[config.mk]
export PLATFORM = asap7
export DESIGN_NAME = c_fbmult
export DESIGN_NICKNAME = d
export VERILOG_FILES = /design/src/rtl/c_prbs_checker.sv
export SDC_FILE = /design/constraint.sdc
export NUM_CORES = 1
export LEC_CHECK = 0
export ABC_AREA = 1
export BUFFER_PORTS_ARGS = -buffer_cell BUFx2_ASAP7_75t_R
export CAP_MARGIN = 25
export CORE_MARGIN = 1
export CORE_UTILIZATION = 50
export CORNER = TC
export DETAILED_ROUTE_END_ITERATION = 7
export PLACE_DENSITY = 0.82
export SYNTH_ARGS = -nofsm -noshare
export SYNTH_HDL_FRONTEND = slang
export SYNTH_SLANG_ARGS = --single-unit
[constraint.sdc]
# times in ps, capacitances in fF
create_clock -name vclk -period 340
set_input_delay 68 -clock vclk [all_inputs]
set_output_delay 68 -clock vclk [all_outputs]
set_load 5 [all_outputs]
[src/rtl/c_prbs_checker.sv]
// -----------------------------------------------------------------------------
// c_fbmult / c_prbs_checker
//
// c_fbmult: combinational multi-step LFSR next-state function (Galois form).
//    The register is shifted towards higher indices. Bit width-1 is the bit
//    shifted out, and when it is set the feedback vector is XORed in.
//    feedback  [0:width-1]  feedback polynomial taps
//    complete  1            insert the all-zeros state into the sequence
//    data_in   [0:width-1]  current LFSR state
//    data_out  [0:width-1]  state after 'iterations' steps
//
// c_prbs_checker: self-synchronising PRBS stream checker for link/channel BIST.
//    It seeds from the stream and acquires lock after lock_threshold matching
//    words. While locked it flywheels on its own prediction, then counts and
//    flags mismatches. It drops lock after unlock_threshold consecutive misses.
//    clk           clock
//    reset         asynchronous active-low reset
//    active        clock enable; all state holds while low
//    feedback      LFSR polynomial (quasi-static)
//    complete      de Bruijn completion flag (quasi-static)
//    resync        synchronous force to UNLOCKED
//    clear_errors  synchronous clear of error_count
//    valid_in      data_in carries a stream word this cycle
//    data_in       received LFSR state word
//    locked        registered, high in LOCKED
//    error         registered one-cycle pulse per counted mismatch
//    error_count   registered saturating mismatch counter
// -----------------------------------------------------------------------------

module c_fbmult #(
   parameter int width      = 16,
   parameter int iterations = 1
) (
   input  logic [0:width-1] feedback,
   input  logic             complete,
   input  logic [0:width-1] data_in,
   output logic [0:width-1] data_out
);

   // Single Galois step. With complete set, the shifted-out bit is inverted
   // whenever every other bit is zero. This splices 0 in after the state
   // 0...01 and makes 0 lead on to the feedback state.
   function automatic logic [0:width-1] lfsr_step(
      input logic [0:width-1] fb,
      input logic             cmp,
      input logic [0:width-1] st
   );
      logic             out_s;
      logic [0:width-1] nxt_s;
      out_s = st[width-1] ^ (cmp & ~(|st[0:width-2]));
      nxt_s = {1'b0, st[0:width-2]};
      if (out_s) begin
         nxt_s = nxt_s ^ fb;
      end else begin
         nxt_s = nxt_s;
      end
      return nxt_s;
   endfunction

   logic [0:width-1] state_s;

   // Unrolled chain of 'iterations' LFSR steps.
   always_comb begin
      state_s = data_in;
      for (int i = 0; i < iterations; i++) begin
         state_s = lfsr_step(feedback, complete, state_s);
      end
      data_out = state_s;
   end

endmodule


==> impl_metrics.toml, run 1 <==
[critical_path]
crit_family = "simple AND/OR/NAND/NOR gates"
crit_buf_inv = 2
required_ps = 272
end_kind = "output pin"
critPathLaunchType = "primary input"
crit_chain = "BUFx2, NOR2x1, NAND2x1, NOR2x2, NAND2x2, NOR2x2, OAI21x1, NAND2x2, BUFx2"
path_class = "in2out"
cp.arrival_ps = 263
cp_max_fo = 8
critPathSlowestCell = "BUFx2"
cpPeakStageDelay_ps = 28

[final_layout]
n_antenna_cell = 0
clkbuf_count = 0
final-seq-area_sq_um = 0
finalNonFillerCells = 197
layout-drive-gt1-share = 0.652
areaGrowthSynthToFinish_pct = 47.4
utilization = 0.769
n_fill_cell = 137
finalNetCount = 196
design.seq.count = 0

[route]
finalWirelength_microns = 273
vias = 1049
ant_nets = 0
drt_iter0_drc = 26
firstDrtPassIters = 2
avgViaCountPerCell = 5.32
drt-wirelength-per-cell_microns = 1.39
drc = 0

[placed_design]
dp_cells = 196
hpwl_microns = 245
dp_slack_ps = -2.74
gp_congestion = 0.464
portBuffers = 49

[global_route]
grt_use_total = 0.0737
grt.overflow.total = 0
grt_max_degree = 17
first_global_vias = 1179
grt_pass1_wl_microns = 485

[yosys]
synth_area_leaders = "NAND3x1 19%, XOR2x2 19%, OAI21x1 15%"
synth.top_cell.area_share = 0.193
yosysWarnings = 1
ys_types = 16
synth_compound_area_frac = 0.159
synth_comb_area_leader = "simple AND/OR/NAND/NOR gates"
synth.most_common_cell = "OAI21x1"
yosys.area_share.simple = 0.559
synth_area_leader_cell = "NAND3x1"
yosysSeqAreaShare = 0
postSynthCellCount = 95
syn_nets = 128
syn_area_per_cell_sq_um = 0.131
yosys.area_share.adder = 0
synthTopCellsByCount = "16 x OAI21x1, 15 x NAND3x1, 15 x XOR2x2"
netlist_area_sq_um = 12.5
synthXorXnorAreaFrac = 0.193

[hold_path]
hold_end = "data_out[0]"
min_path_type = "in2out"
whs_path_depth = 3
min_from = "feedback[0]"

[sta]
slew_violations = 0
period_needed_ps = 331
setup_violations = 0
final_hold_viol_count = 0
worst_pin_slew_ps = 51.7
rsz0062_at_grt = "false"
period_share = 0.975
setup_tns_ps = 0
setup_slack_ps = 8.52
fmax_mhz = 3020
relSlewSlack = 0.838

[floorplanning]
coreArea_sq_um = 23.9
die-height_microns = 6.99
io_pins = 49
start_util = 0.521
dieWidth_microns = 6.99
die_area_sq_um = 48.9
rows = 18

[job]
drv_cap = 0

[clocking]
cts_setup_buffers = 0
cts_hold_buffers = 0

[power]
pwr_density_cell_mw_per_mm2 = 3290
vdd_drop_max_uv = 1580
p_leak_uw = 0.0139

[outcome]
status = "completed"
-- layout by cell type (no fill, tap or decap), drive strengths merged --
cell,count
NOR2,13
NAND2,23
AND3,1
INV,5
NAND3,16
XOR2,15
BUF,69
OAI21,16
AOI21,1
AND2,2
-- layout make-up --
class / count / area [sq um] / share of cell area
repair buffers: 69 / 5.53 / 0.301
inverters: 5 / 0.233 / 0.0127
multi-input cells: 87 / 11.5 / 0.629
well taps: 36 / 1.05 / 0.0572
-- kinds of logic after synthesis --
logic type | Yosys count
buffers and inverters | 9
AO/OA/AOI/OAI | 17
AND/OR/NAND/NOR | 54
XOR/XNOR | 15
-- per-stage QoR --
step | power (uW) | area, sq um | hold slack (ps)
finish | 60.3 | 18.4 | 202
global route | 62.7 | 18.4 | 204
CTS | 60.8 | 18.3 | 203
detailed placement | 60.5 | 18.1 | 203
global placement | 59.6 | 18.1 | 202
floorplan | 39.0 | 12.5 | 155
-- report_power, final --
group / leakage, uW / internal [uW] / switching, uW
clock: 0 / 0 / 0
sequential: 0 / 0 / 0
combinational: 0.0139 / 28.5 / 31.8
total: 0.0139 / 28.5 / 31.8
-- worst max-delay path by stage --
stage | startpoint | endpoint | slack [ps] | cells past startpoint
finish | data_in[5] | data_out[6] | 9 | 9
detailed placement | data_in[5] | data_out[6] | -3 | 9
global route | data_in[1] | data_out[10] | 0.5 | 9
CTS | data_in[5] | data_out[6] | 9 | 9
floorplan | data_in[13] | data_out[1] | 39 | 8
global placement | complete | data_out[7] | 0.6 | 10
-- layer usage --
layer,vias up,routed length (microns),track usage
M1,442,-,-
M5,0,23,0.0276
M2,519,91,0.149
M4,23,24,0.0211
M3,65,134,0.159
M7,-,0,0
M6,0,0,0
-- timing repair --
| item | 4_1_cts | 5_1_grt |
|---|---|---|
| endpoints found under the setup margin | 10 | 2 |
| cloned | 1 | 0 |
| endpoints found under the hold margin | 0 | 0 |
| resized for setup | 2 | 1 |
Note: power is estimated with default switching activity, not from simulation.
==> inputs of run 2 (changes only) <==
--- a/config.mk
+++ b/config.mk
@@ -7,12 +7,12 @@
 export LEC_CHECK = 0
 export ABC_AREA = 1
 export BUFFER_PORTS_ARGS = -buffer_cell BUFx2_ASAP7_75t_R
-export CAP_MARGIN = 25
 export CORE_MARGIN = 1
 export CORE_UTILIZATION = 50
 export CORNER = TC
 export DETAILED_ROUTE_END_ITERATION = 7
-export PLACE_DENSITY = 0.82
+export PLACE_DENSITY = 0.85
+export SLEW_MARGIN = 10
 export SYNTH_ARGS = -nofsm -noshare
 export SYNTH_HDL_FRONTEND = slang
 export SYNTH_SLANG_ARGS = --single-unit
==> run 2 against run 1 <==
Net effect:
- the run now ends with setup timing unresolved
- maximum frequency down 3.3%
- largest power group unchanged
- final area rose by 12%
- setup slack lost 11 ps
- critical path type unchanged
- via count is 8.6% higher
- flip-flop and latch count is the same
==> impl_metrics.toml, run 2 (synthesis gave the netlist of run 1 again) <==
[power]
pwr_density_cell_mw_per_mm2 = 3370
p_total_uw = 69.6
p_leak_uw = 0.0168
p_int_uw = 34.0
combPwrFrac = 1.000
switching_share = 0.512
seqPwrFrac = 0
p_clk_frac = 0
vdd_drop_max_uv = 1750
switching_power_uw = 35.6

[final_layout]
clkbuf_count = 0
areaGrowthSynthToFinish_pct = 65.6
final-seq-area_sq_um = 0
finalNetCount = 204
layout-drive-gt1-share = 0.722
design.seq.count = 0
n_fill_cell = 104
multiInputGateArea_sq_um = 12.6
finalNonFillerCells = 205
mostFrequentLayoutCells = "37 x BUFx2, 31 x BUFx3, 16 x OAI21x1, 15 x XOR2x2, 12 x NAND2x2"
layout_commonest_cell = "BUFx2"
n_antenna_cell = 0
utilization = 0.863

[global_route]
grt_pass1_wl_microns = 516
grt_use_total = 0.0787
grt.overflow.total = 0
first_global_vias = 1242
grt_max_degree = 10

[floorplanning]
start_util = 0.521
coreArea_sq_um = 23.9
dieWidth_microns = 6.99
die_area_sq_um = 48.9
die-height_microns = 6.99
io_pins = 49
rows = 18

[sta]
setup_violations = 3
slew_violations = 0
period_needed_ps = 343
holdWs_ps = 196
relSlewSlack = 0.825
period_share = 1.01
worst_pin_slew_ps = 56.1
final_hold_viol_count = 0
fmax_mhz = 2920
setup_slack_ps = -2.81
rsz0062_at_grt = "true"

[outcome]
status = "finished with violations"
violations = "setup timing"

[route]
m4WireLength_microns = 28
vias = 1139
drc = 0
finalWirelength_microns = 348
avgViaCountPerCell = 5.56
firstDrtPassIters = 2
ant_nets = 0
wirelength_m2_microns = 108
drt-wirelength-per-cell_microns = 1.70
drt_iter0_drc = 28
m3WireLength_microns = 195

[critical_path]
cp.arrival_ps = 275
cp_max_fo = 6
critPathLaunchType = "primary input"
end_kind = "output pin"
required_ps = 272
path_class = "in2out"

[placed_design]
gp_congestion = 0.470
hpwl_microns = 265
portBuffers = 49
dp_cells = 201

[job]
drv_cap = 0

[hold_path]
min_path_type = "in2out"

[clocking]
cts_hold_buffers = 0
[run 2: cell count changes in the layout (fill, tap and decap cells not counted)]
cell,delta
INVx1,-1
NAND3x1,-8
BUFx2,-12
BUFx4f,-1
BUFx6f,+6
NAND3x2,+8
BUFx3,+15
INVx2,+1
[run 2: final timing paths]
kind	from	end	slack, ps	cells after the start
setup / recovery	data_in[0]	data_out[10]	-3	10
hold / removal	data_in[1]	data_out[2]	196	4
[run 2: timing repair]
| action | CTS | global route |
|---|---|---|
| cloned | 1 | 1 |
| setup buffers | 0 | 2 |
| resized for setup | 2 | 31 |
| endpoints found under the setup margin | 10 | 14 |
| pin swaps | 0 | 9 |
[run 2: area by class of cell]
class	count	area share
Inverter	5	0.0120
Multi-Input combinational cell	87	0.611
Tap cell	36	0.0509
Timing Repair Buffer	77	0.326
[run 2: worst max-delay path: stages]
cell,delay [ps]
BUFx2,17
NOR2x1,16
NAND2x1,19
NOR2x2,19
BUFx6f,22
AOI21x1,18
BUFx3,32
OAI21x1,16
NAND2x2,15
BUFx2,28
[run 2: metal layers]
layer / GRT usage / vias up / share of wire
M4: 0.0253 / 25 / 0.080
M3: 0.193 / 70 / 0.56
M1: - / 451 / -
M5: 0.0198 / 0 / 0.046
M2: 0.138 / 593 / 0.31
M6: 0 / 0 / 0
M7: 0 / - / 0
[run 2: metrics by stage]
step / setup TNS [ps] / setup slack [ps] / area (sq um)
detailed placement: -27.1 / -4.16 / 18.6
CTS: 0 / 3.50 / 18.8
floorplan: 0 / 39.3 / 12.5
global placement: 0 / 0.634 / 18.6
global route: -71.7 / -8.57 / 20.6
finish: -4.70 / -2.81 / 20.6
[run 2: power groups by stage]
| stage | Clock [uW] | Sequential (uW) | Combinational [uW] |
|---|---|---|---|
| detailed placement | 0 | 0 | 61.3 |
| CTS | 0 | 0 | 61.6 |
| global route | 0 | 0 | 71.9 |
| global placement | 0 | 0 | 60.1 |
| finish | 0 | 0 | 69.6 |
| floorplan | 0 | 0 | 39.0 |
